<file path="src/rtl/ram_log_reader.sv">
// ram_log_reader: walks the log Block RAM from address 0 after a capture
// and streams each 32-bit word out MSB byte first over a valid/ready link
// toward the UART transmitter. The read enable stays high for the whole dump
// so the logger's write address is held and rewound.
module ram_log_reader #(
   parameter int RAM_WIDTH  = 32,
   parameter int RAM_DEPTH  = 32000,
   parameter int ADRS_W     = 16,
   parameter int RD_LATENCY = 1
) (
   input  logic                 i_clock,
   input  logic                 i_reset,
   input  logic                 i_start,
   input  logic [ADRS_W-1:0]    i_n_words,
   output logic [ADRS_W-1:0]    o_read_adrs,
   output logic                 o_enbl_read,
   input  logic [RAM_WIDTH-1:0] i_data_for_read,
   output logic [7:0]           o_tx_data,
   output logic                 o_tx_valid,
   input  logic                 i_tx_ready,
   output logic                 o_busy,
   output logic                 o_done
);

   localparam int BYTES_C = RAM_WIDTH / 8;
   localparam int IDX_W_C = (BYTES_C > 1) ? $clog2(BYTES_C) : 1;

   localparam logic [IDX_W_C-1:0] IDX_LAST_C = IDX_W_C'(BYTES_C - 1);
   localparam logic [IDX_W_C-1:0] IDX_ONE_C  = IDX_W_C'(1);
   localparam logic [1:0]         LAT_LAST_C = 2'(RD_LATENCY - 1);
   localparam logic [ADRS_W-1:0]  DEPTH_C    = ADRS_W'(RAM_DEPTH);
   localparam logic [ADRS_W-1:0]  ADRS_ONE_C = ADRS_W'(1);

   typedef enum logic [2:0] {
      ST_IDLE = 3'd0,
      ST_REQ  = 3'd1,
      ST_SEND = 3'd2,
      ST_NEXT = 3'd3,
      ST_DONE = 3'd4
   } state_t;

   state_t               state_r;
   logic [ADRS_W-1:0]    adrs_r;
   logic [ADRS_W-1:0]    n_r;
   logic [1:0]           lat_r;
   logic [IDX_W_C-1:0]   idx_r;
   logic [RAM_WIDTH-1:0] word_r;
   logic [7:0]           tx_data_r;
   logic                 tx_valid_r;
   logic                 enbl_r;
   logic                 busy_r;
   logic                 done_r;
   logic [ADRS_W-1:0]    n_clamp_s;

   // Byte number i of a word, counting from the most significant byte.
   function automatic logic [7:0] sel_byte(input logic [RAM_WIDTH-1:0] w,
                                           input logic [IDX_W_C-1:0]   i);
      logic [RAM_WIDTH-1:0] sh;
      sh = w << {i, 3'b000};
      return sh[RAM_WIDTH-1 -: 8];
   endfunction

   // Requested length limited to the number of words the RAM actually holds.
   always_comb begin
      n_clamp_s = i_n_words;
      if (i_n_words > DEPTH_C) begin
         n_clamp_s = DEPTH_C;
      end else begin
         n_clamp_s = i_n_words;
      end
   end

   // Dump sequencer: request word, wait the read latency, send its bytes, advance.
   always_ff @(posedge i_clock) begin
      if (!i_reset) begin
         state_r    <= ST_IDLE;
         adrs_r     <= '0;
         n_r        <= '0;
         lat_r      <= 2'd0;
         idx_r      <= '0;
         word_r     <= '0;
         tx_data_r  <= 8'd0;
         tx_valid_r <= 1'b0;
         enbl_r     <= 1'b0;
         busy_r     <= 1'b0;
         done_r     <= 1'b0;
      end else begin
         case (state_r)
            ST_IDLE: begin
               done_r <= 1'b0;
               if (i_start) begin
                  n_r    <= n_clamp_s;
                  adrs_r <= '0;
                  lat_r  <= 2'd0;
                  busy_r <= 1'b1;
                  if (n_clamp_s == '0) begin
                     state_r <= ST_DONE;
                     done_r  <= 1'b1;
                  end else begin
                     state_r <= ST_REQ;
                     enbl_r  <= 1'b1;
                  end
               end
            end
            ST_REQ: begin
               if (lat_r == LAT_LAST_C) begin
                  word_r     <= i_data_for_read;
                  idx_r      <= '0;
                  tx_data_r  <= sel_byte(i_data_for_read, '0);
                  tx_valid_r <= 1'b1;
                  state_r    <= ST_SEND;
               end else begin
                  lat_r <= lat_r + 2'd1;
               end
            end
            ST_SEND: begin
               // Data and valid hold still until the transmitter takes the byte.
               if (i_tx_ready) begin
                  if (idx_r == IDX_LAST_C) begin
                     tx_valid_r <= 1'b0;
                     state_r    <= ST_NEXT;
                  end else begin
                     idx_r     <= idx_r + IDX_ONE_C;
                     tx_data_r <= sel_byte(word_r, idx_r + IDX_ONE_C);
                  end
               end
            end
            ST_NEXT: begin
               if (adrs_r == (n_r - ADRS_ONE_C)) begin
                  enbl_r  <= 1'b0;
                  done_r  <= 1'b1;
                  state_r <= ST_DONE;
               end else begin
                  adrs_r  <= adrs_r + ADRS_ONE_C;
                  lat_r   <= 2'd0;
                  state_r <= ST_REQ;
               end
            end
            ST_DONE: begin
               done_r  <= 1'b0;
               busy_r  <= 1'b0;
               state_r <= ST_IDLE;
            end
            default: begin
               state_r    <= ST_IDLE;
               tx_valid_r <= 1'b0;
               enbl_r     <= 1'b0;
               busy_r     <= 1'b0;
               done_r     <= 1'b0;
            end
         endcase
      end
   end

   assign o_read_adrs = adrs_r;
   assign o_enbl_read = enbl_r;
   assign o_tx_data   = tx_data_r;
   assign o_tx_valid  = tx_valid_r;
   assign o_busy      = busy_r;
   assign o_done      = done_r;

endmodule

</file>
<file path="config.mk">
export PLATFORM = ihp-sg13g2
export DESIGN_NAME = ram_log_reader
export DESIGN_NICKNAME = d
export VERILOG_FILES = /design/src/rtl/ram_log_reader.sv
export SDC_FILE = /design/constraint.sdc
export NUM_CORES = 1
export LEC_CHECK = 0
export ABC_AREA = 1
export BUFFER_PORTS_ARGS = -buffer_cell sg13g2_buf_2
export CAP_MARGIN = 30
export CORE_MARGIN = 20
export CORE_UTILIZATION = 60
export CTS_CLUSTER_DIAMETER = 50
export DETAILED_ROUTE_END_ITERATION = 12
export GPL_ROUTABILITY_DRIVEN = 0
export GPL_TIMING_DRIVEN = 0
export HOLD_SLACK_MARGIN = 0.03
export PLACE_DENSITY = 0.87
export SLEW_MARGIN = 5
export SYNTH_ARGS = -nofsm -noshare
export SYNTH_HDL_FRONTEND = slang
export SYNTH_SLANG_ARGS = --single-unit
</file>
<file path="constraint.sdc">
create_clock -name i_clock -period 5.8 [get_ports i_clock]
set_input_delay 1.16 -clock i_clock [delete_from_list [all_inputs] [get_ports i_clock]]
set_output_delay 1.16 -clock i_clock [all_outputs]
set_load 0.01 [all_outputs]
</file>
==> flow_summary.ini, run 1 <==
[setup_path]
critPathKind = flop to flop
worst_setup_path_start_kind = flop
cp_max_fo = 8
arrival_ns = 2.94
required_ns = 6.01
endpoint_kind = flop

[synth]
synth.most_common_cell = nand2_1
synth_area_um2 = 8640
syn_area_per_cell_um2 = 13.7
yosysTopAreaCellShare_pct = 46.5
ys_top_cells_by_area = dfrbpq_1 (47%), nand2_1 (9.3%), a21oi_1 (7.0%), o21ai_1 (5.6%), inv_1 (5.3%)
synthTopCellsByCount = nand2_1 (111), inv_1 (84), dfrbpq_1 (82)
synth_seq_cells = 82
yosys.area.top_type = dfrbpq_1
ys_seq_area_share_pct = 46.5
synth_warnings = 1
netlist_instances = 631
synth-main-ff-cell = dfrbpq_1
ys_types = 28

[drt]
drt_first_pass_iters = 5
wl_metal3_mm = 7.33
antenna_left = 0
first_iter_violations = 466
drcViolationCount = 0
route.metal4.wl_mm = 1.63
vias = 4879
wl_metal2_mm = 9.63
viasPerCell = 5.73
wl_per_cell_um = 21.9
drt-total-wl_mm = 18.6

[cells_and_area]
fillers = 629
multiInputGateArea_um2 = 3840
utilization_pct = 75.8
drive_above_1_share_pct = 13.5
seq_area_um2 = 4020
syn2layout_area_growth_pct = 22.9
layout.nets = 891
num_antenna_cells = 0

[power_and_ir_drop]
power_density_nw_per_um2 = 215
ir_drop_v = 0.00307
p_leak_nw = 271

[timing]
setup_tns_ns = 0
relSlewSlack_pct = 86.0
tightest_slew_ns = 0.351
fin_crit_ns = 2.73
fin_worst_skew_ns = 0.00438
grt_setup_unrepaired = no
setup_viol = 0
max_freq_mhz = 367
slew_viol_final = 0
hold_violations = 0
timing.final.crit_share_pct = 47.0
drv_fanout = 1

[place]
io_buffers = 77
dp_hpwl_mm = 14.9

[outcome]
violations = max-fanout violations
status = finished, violations left

[clock_network]
htree_num_levels = 4
post_cts_hold_buffer_count = 0
cts_setup_buffers = 0
ctsRootBufferMaster = buf_4
cts_made_buffers = 17
clkLatencyLatePin_ns = 0.33
cts_tree = built
clock_sinks = 82
path_clk_slew_ns = 0.04
clock_path_buffers = 2
cts_resized = 0

[floorplanning]
die_area_um2 = 25600
die_x_um = 160
start_util_pct = 61.7
die_h_um = 160
design.core.area_um2 = 14000
io_pins = 80
core.rowCount = 31
taps = 0

[grt]
grt_pass1_wl_mm = 29.9
grt_start_max_net_pins = 17
grt_overflow_total = 0
antenna_found_initial = 0
first_global_vias = 4675
grt_usage_pct = 10.1

[worst_hold_path]
hold_path_class = flop to flop

[run]
cap_violations = 0
-- area by class of cell --
class,count,area share (%)
Clock inverter,14,0.718
Tie cell,82,5.61
Inverter,84,4.31
Sequential cell,82,37.8
Clock buffer,17,3.69
Timing Repair Buffer,108,8.70
Buffer,34,2.97
Multi-Input combinational cell,430,36.2
-- report_power, final --
part           switching [mW]  internal [mW]
clock                   0.152          0.215
combinational           0.456          0.353
sequential             0.0842           1.02
total                   0.692           1.59
-- per-layer routing --
metal	GRT usage, %	vias to the layer above	part of all wire [%]
Metal5	0	-	0.21
Metal2	27.1	2139	52
Metal3	14.1	243	39
Metal1	-	2489	-
Metal4	0.723	8	8.7
-- sequential cells by signal (all words and copies together) (netlist names) --
name and flops:
idx_r 2, lat_r 2, n_r 15, o_busy 1, o_done 1, o_enbl_read 1, o_read_adrs 16, o_tx_data 8
o_tx_valid 1, state_r 3, word_r 32
-- cells in the final DEF, fill, tap and decap left out, drive strengths merged --
| cell type | Yosys | layout |
|---|---|---|
| a21o | 2 | 2 |
| a21oi | 67 | 67 |
| a22oi | 25 | 25 |
| and2 | 8 | 8 |
| and3 | 1 | 1 |
| buf | 34 | 159 |
| dfrbpq | 82 | 82 |
| inv | 84 | 98 |
| nand2 | 123 | 123 |
| nand2b | 3 | 3 |
| nand3 | 25 | 25 |
| nand3b | 1 | 1 |
| nand4 | 23 | 23 |
| nor2 | 46 | 46 |
| nor2b | 23 | 23 |
| nor3 | 14 | 14 |
| nor4 | 2 | 2 |
| o21ai | 53 | 53 |
| or2 | 1 | 1 |
| tiehi | 1 | 82 |
| xnor2 | 13 | 13 |
-- logic make-up after synthesis --
group | synth area share, %
other | 0.0840
buffers and inverters | 8.95
AND/OR/NAND/NOR | 26.2
AO/OA/AOI/OAI | 16.0
flip-flops | 46.5
XOR/XNOR | 2.19
-- final timing paths --
check	start	to	slack [ns]	cells after the start
worst max-delay path	n_r[0]	o_read_adrs[0]	3.07	20
worst min-delay path	o_busy	o_busy	0.31	2
worst max register to register	n_r[0]	o_read_adrs[0]	3.07	20
worst min register to register	o_busy	o_busy	0.31	2
-- through the flow --
stage | cell area (um^2) | hold WS [ns] | std cells | setup slack [ns] | total power [mW]
after detailed placement | 10100 | 0.299 | 820 | 3.14 | 1.90
after floorplan | 9220 | 0.279 | 712 | 3.68 | 1.66
after CTS | 10600 | 0.310 | 851 | 3.12 | 2.28
after global placement | 9920 | 0.297 | 789 | 3.39 | 1.84
after global routing | 10600 | 0.328 | 851 | 2.83 | 2.41
final | 10600 | 0.309 | 851 | 3.07 | 2.28
-- worst max-delay path, stage by stage (launching register included) --
cell and delay, ns:
dfrbpq_1 0.22, nor2_2 0.09, nand3_1 0.17, nor3_2 0.13, nand3_1 0.21, nor3_2 0.17, nand3_1 0.21, nor2_2 0.11
nand2_2 0.08, a21oi_1 0.08, nand2_1 0.08, nand2_2 0.04, nand4_1 0.11, buf_4 0.11, buf_1 0.15, nand3_1 0.10
buf_8 0.11, buf_16 0.07, buf_1 0.21, nor2_1 0.09, nor2b_2 0.05
(Power assumes the default switching activity.)
==> run 2: changes to the inputs <==
--- a/config.mk
+++ b/config.mk
@@ -9,13 +9,13 @@
 export BUFFER_PORTS_ARGS = -buffer_cell sg13g2_buf_2
 export CAP_MARGIN = 30
 export CORE_MARGIN = 20
-export CORE_UTILIZATION = 60
+export CORE_UTILIZATION = 52
 export CTS_CLUSTER_DIAMETER = 50
 export DETAILED_ROUTE_END_ITERATION = 12
 export GPL_ROUTABILITY_DRIVEN = 0
 export GPL_TIMING_DRIVEN = 0
 export HOLD_SLACK_MARGIN = 0.03
-export PLACE_DENSITY = 0.87
+export PLACE_DENSITY = 0.8
 export SLEW_MARGIN = 5
 export SYNTH_ARGS = -nofsm -noshare
 export SYNTH_HDL_FRONTEND = slang
==> constraint.sdc (replaced) <==
create_clock -name i_clock -period 2.25 [get_ports i_clock]
set_input_delay 0.45 -clock i_clock [delete_from_list [all_inputs] [get_ports i_clock]]
set_output_delay 0.45 -clock i_clock [all_outputs]
set_load 0.01 [all_outputs]
==> flow_summary.ini, run 2 (same netlist as run 1, synthesis figures left out) <==
[outcome]
status = finished, violations left
violations = max-fanout violations

[run]
cap_violations = 0

[setup_path]
r2r-end = o_read_adrs[6]
worst_setup_path_start_kind = flop
crit_start = n_r[1]
critPathKind = flop to flop
timing.rr.start = n_r[1]
reg2reg_slack_ns = 0.004
arrival_ns = 2.47
crit_end = o_read_adrs[6]
cp_max_fo = 8
ff2ff_path_depth = 19
required_ns = 2.47
endpoint_kind = flop

[worst_hold_path]
hold_path_class = input pin to flop
hold_depth = 3

[clock_network]
cts_made_buffers = 17
cts_tree = built
htree_num_levels = 4
ctsRootBufferMaster = buf_4
clock_path_buffers = 2
post_cts_hold_buffer_count = 0
clock_sinks = 82
clkLatencyLatePin_ns = 0.33
path_clk_slew_ns = 0.03

[timing]
hold_violations = 0
fin_worst_skew_ns = 0.00336
relSlewSlack_pct = 84.6
slew_viol_final = 0
max_freq_mhz = 445
fin_crit_ns = 2.25
grt_setup_unrepaired = yes
timing.final.crit_share_pct = 99.8
drv_fanout = 1
worst_slack_ns = 0.00435
setup_viol = 0
tightest_slew_ns = 0.385

[cells_and_area]
syn2layout_area_growth_pct = 25.7
design_area_um2 = 10900
final_common_cell = nand2_1
drive_above_1_share_pct = 14.9
utilization_pct = 67.7
fillers = 813
largest-register = word_r
fin_cells = 870
largest_register_ffs = 32
layout.nets = 910
final_cell_mix = nand2_1 (106), inv_1 (98), tiehi (82)
num_antenna_cells = 0

[drt]
drcViolationCount = 0
wl_per_cell_um = 22.6
viasPerCell = 5.71
first_iter_violations = 370
vias = 4968
drt_first_pass_iters = 5
drt-total-wl_mm = 19.7
antenna_left = 0

[floorplanning]
die_h_um = 169
design.core.area_um2 = 16000
die_x_um = 169
die_area_um2 = 28500
core.rowCount = 33
io_pins = 80
taps = 0
start_util_pct = 53.8

[place]
dp_slack_ns = -0.439
io_buffers = 77
dp.cells = 820
placed_area_um2 = 10100
dp_hpwl_mm = 15.5

[grt]
grt_overflow_total = 0
grt_pass1_wl_mm = 30.3
first_global_vias = 4679
antenna_found_initial = 0
grt_usage_pct = 9.30
grt_start_max_net_pins = 17

[power_and_ir_drop]
ir_drop_v = 0.00712
power_density_nw_per_um2 = 558
p_leak_nw = 379
run 2: worst max-delay path: stages, from the launching register on:
cell and delay, ns:
dfrbpq_2 0.20, nor2_2 0.08, nand3_1 0.13, nor3_2 0.12, nand3_1 0.13, nor3_2 0.12, buf_1 0.11, buf_1 0.07
nand4_1 0.16, nand2_2 0.06, xnor2_1 0.10, nor2b_2 0.14, nand4_1 0.19, buf_8 0.13, nand3_1 0.05, buf_8 0.10
buf_16 0.07, buf_16 0.07, nand2_2 0.04, nor2b_1 0.07
run 2: routing by layer:
layer	GRT usage, %	routed length (um)	up-vias
Metal1	-	-	2529
Metal2	25.1	10100	2170
Metal3	13.1	7760	266
Metal4	0.498	1750	3
Metal5	0	14	-
run 2: repair_timing:
| action | CTS | global route |
|---|---|---|
| resized for setup | 9 | 12 |
| setup buffers | 10 | 12 |
| pin swaps | 6 | 11 |
| endpoints found under the setup margin | 18 | 21 |
run 2: where the power goes:
group	switching, mW	internal [mW]
clock	0.397	0.554
sequential	0.216	2.62
combinational	1.25	1.02
total	1.86	4.20
run 2: worst min-delay path by stage:
| stage | start | endpoint | slack, ns |
|---|---|---|---|
| final | i_data_for_read[16] | word_r[16] | 0.28 |
| after global routing | i_data_for_read[16] | word_r[16] | 0.25 |
| after CTS | i_data_for_read[23] | word_r[23] | 0.26 |
| after detailed placement | o_tx_valid | o_tx_valid | 0.30 |
| after global placement | o_busy | o_busy | 0.30 |
| after floorplan | n_r[14] | n_r[14] | 0.28 |
run 2: cell type report:
| type | instances | area, um^2 | share of cell area (%) |
|---|---|---|---|
| clock buffer | 17 | 392 | 3.61 |
| tie | 82 | 595 | 5.48 |
| timing repair buffer | 128 | 1140 | 10.5 |
| buffer | 33 | 301 | 2.77 |
| multi-input combinational | 430 | 3880 | 35.7 |
| inverter | 84 | 457 | 4.21 |
| sequential | 82 | 4020 | 37.0 |
| clock inverter | 14 | 76.2 | 0.702 |
run 2: per-stage QoR:
step	setup TNS (ns)	hold WS, ns	total power [mW]
finish	0	0.278	6.06
global route	-2.05	0.253	6.41
CTS	0	0.261	5.97
detailed placement	-5.38	0.305	4.93
global placement	0	0.298	4.75
floorplan	0	0.279	4.28
==> run 3: changes to the inputs <==
--- a/config.mk
+++ b/config.mk
@@ -8,15 +8,17 @@
 export ABC_AREA = 1
 export BUFFER_PORTS_ARGS = -buffer_cell sg13g2_buf_2
 export CAP_MARGIN = 30
+export CELL_PAD_IN_SITES_DETAIL_PLACEMENT = 0
+export CELL_PAD_IN_SITES_GLOBAL_PLACEMENT = 1
 export CORE_MARGIN = 20
-export CORE_UTILIZATION = 52
+export CORE_UTILIZATION = 40
 export CTS_CLUSTER_DIAMETER = 50
 export DETAILED_ROUTE_END_ITERATION = 12
 export GPL_ROUTABILITY_DRIVEN = 0
 export GPL_TIMING_DRIVEN = 0
 export HOLD_SLACK_MARGIN = 0.03
 export PLACE_DENSITY = 0.8
-export SLEW_MARGIN = 5
+export SLEW_MARGIN = 25
 export SYNTH_ARGS = -nofsm -noshare
 export SYNTH_HDL_FRONTEND = slang
 export SYNTH_SLANG_ARGS = --single-unit
==> flow_summary.ini, run 3 (same netlist as run 1, synthesis figures left out) <==
[setup_path]
crit_end = o_read_adrs[8]
r2r-end = o_read_adrs[8]
cpMaxStageDelayCell = dfrbpq_2
cp_max_fo = 3
cp_cell_sequence = nor2_2 > nand3_1 > buf_1 > nor3_2 > nand3_1 > buf_2 > nor2_1 > nor2_1 > nor2_1 > xnor2_1 > nor2_1 > nand3_1 > nor2b_2 > nand4_1 > buf_4 > buf_8 > nand3_1 > buf_8 > buf_16 > buf_1 > nand2_2 > nor2b_1
critPathKind = flop to flop
timing.rr.start = n_r[1]
arrival_ns = 2.33
reg2reg_slack_ns = 0.10
worst_setup_path_start_kind = flop
ff2ff_path_depth = 22
max_stage_delay_ns = 0.20
endpoint_kind = flop
crit_start = n_r[1]
required_ns = 2.43

[drt]
wl_per_cell_um = 22.3
route.metal4.wl_um = 659
drt_first_pass_iters = 4
wl_metal2_mm = 10.9
drt-total-wl_mm = 19.4
vias = 4672
first_iter_violations = 258
viasPerCell = 5.38
wl_metal3_mm = 7.82
antenna_left = 0
drcViolationCount = 0

[power_and_ir_drop]
power_density_nw_per_um2 = 594
ir_drop_v = 0.0102
p_leak_nw = 661
total_power_mw = 6.66

[clock_network]
clock_path_buffers = 2
clock_sinks = 82
htree_num_levels = 4
clkLatencyLatePin_ns = 0.30
cts_tree = built
cts_made_buffers = 17
post_cts_hold_buffer_count = 0
ctsRootBufferMaster = buf_8
path_clk_slew_ns = 0.03

[floorplanning]
die_x_um = 187
taps = 0
die_area_um2 = 34900
core.rowCount = 38
die_h_um = 187
design.core.area_um2 = 21000
start_util_pct = 41.1
io_pins = 80

[cells_and_area]
final_common_cell = nand2_1
layout.nets = 909
largest_register_ffs = 32
syn2layout_area_growth_pct = 29.8
drive_above_1_share_pct = 15.1
final_cell_mix = nand2_1 (108), inv_1 (98), tiehi (82)
num_antenna_cells = 0
largest-register = word_r

[grt]
grt_start_max_net_pins = 17
antenna_found_initial = 0
grt_pass1_wl_mm = 30.3
grt_usage_pct = 7.70
grt_overflow_total = 0
first_global_vias = 4715

[timing]
fin_crit_ns = 2.15
slew_viol_final = 0
whs_ns = 0.309
hold_violations = 0
drv_fanout = 1
relSlewSlack_pct = 84.7
fin_worst_skew_ns = 0.00772
worst_slack_ns = 0.100
max_freq_mhz = 465
timing.final.crit_share_pct = 95.5
setup_viol = 0
tightest_slew_ns = 0.382
grt_setup_unrepaired = yes

[outcome]
status = finished, violations left
violations = max-fanout violations

[place]
dp_slack_ns = -0.416
io_buffers = 77
dp_hpwl_mm = 15.6

[worst_hold_path]
hold_path_class = flop to flop

[run]
cap_violations = 0
## run 3: cell types whose count changed in the layout (fill, tap and decap cells not counted), moves of 2 or more
| cell | change |
|---|---|
| nor2_2 | -2 |
| buf_16 | +16 |
| buf_1 | -5 |
| nand2_2 | -2 |
| nor2_1 | +2 |
| nand2_1 | +2 |
| buf_8 | -15 |
| buf_2 | +2 |
## run 3: per-stage QoR
stage	TNS [ns]	cell area [um^2]	std cells	util, %
finish	0	11200	869	53.3
global route	-1.01	11200	869	53.3
CTS	0	11100	859	52.6
detailed placement	-4.95	10100	820	48.3
global placement	0	9920	789	47.2
floorplan	0	9220	712	-
## run 3: metal layers
layer   GRT usage [%]  share of wire [%]  vias to the layer above
Metal4          0.143                3.4                        3
Metal1              -                  -                     2521
Metal2           20.3                 56                     2034
Metal3           11.4                 40                      114
Metal5              0              0.088                        -
## run 3: what timing repair did
action	CTS	global route
setup endpoints to repair	18	19
pin swaps	6	14
gates resized for setup	7	13
setup buffers	8	12
## run 3: final cells by class
class	count	area, um^2
fillers	1264	9820
flip-flops and latches	82	4020
multi-input cells	430	3860
repair buffers	126	1130
clock buffers	17	749
tie cells	82	595
inverters	84	457
plain buffers	34	316
clock inverters	14	76.2
## run 3: where the power goes
part / total, mW / internal, mW / switching (mW)
logic: 2.23 / 1.02 / 1.22
clock network: 1.58 / 1.08 / 0.497
registers: 2.84 / 2.63 / 0.214
## run 3: worst min-delay path by stage
stage / slack, ns / cells past startpoint / to / startpoint
2_1_floorplan: 0.28 / 2 / n_r[14] / n_r[14]
3_3_place_gp: 0.30 / 2 / n_r[14] / n_r[14]
3_5_place_dp: 0.31 / 2 / o_done / o_done
4_1_cts: 0.30 / 3 / word_r[6] / i_data_for_read[6]
5_1_grt: 0.30 / 3 / word_r[3] / i_data_for_read[3]
6_report: 0.31 / 2 / o_done / o_done
## run 3: critical path: cells and delay by family (launching register included)
family | cells | cell delay [ns]
buf+inv | 7 | 0.66
flops | 1 | 0.20
simple gates | 14 | 1.11
xor+xnor | 1 | 0.07
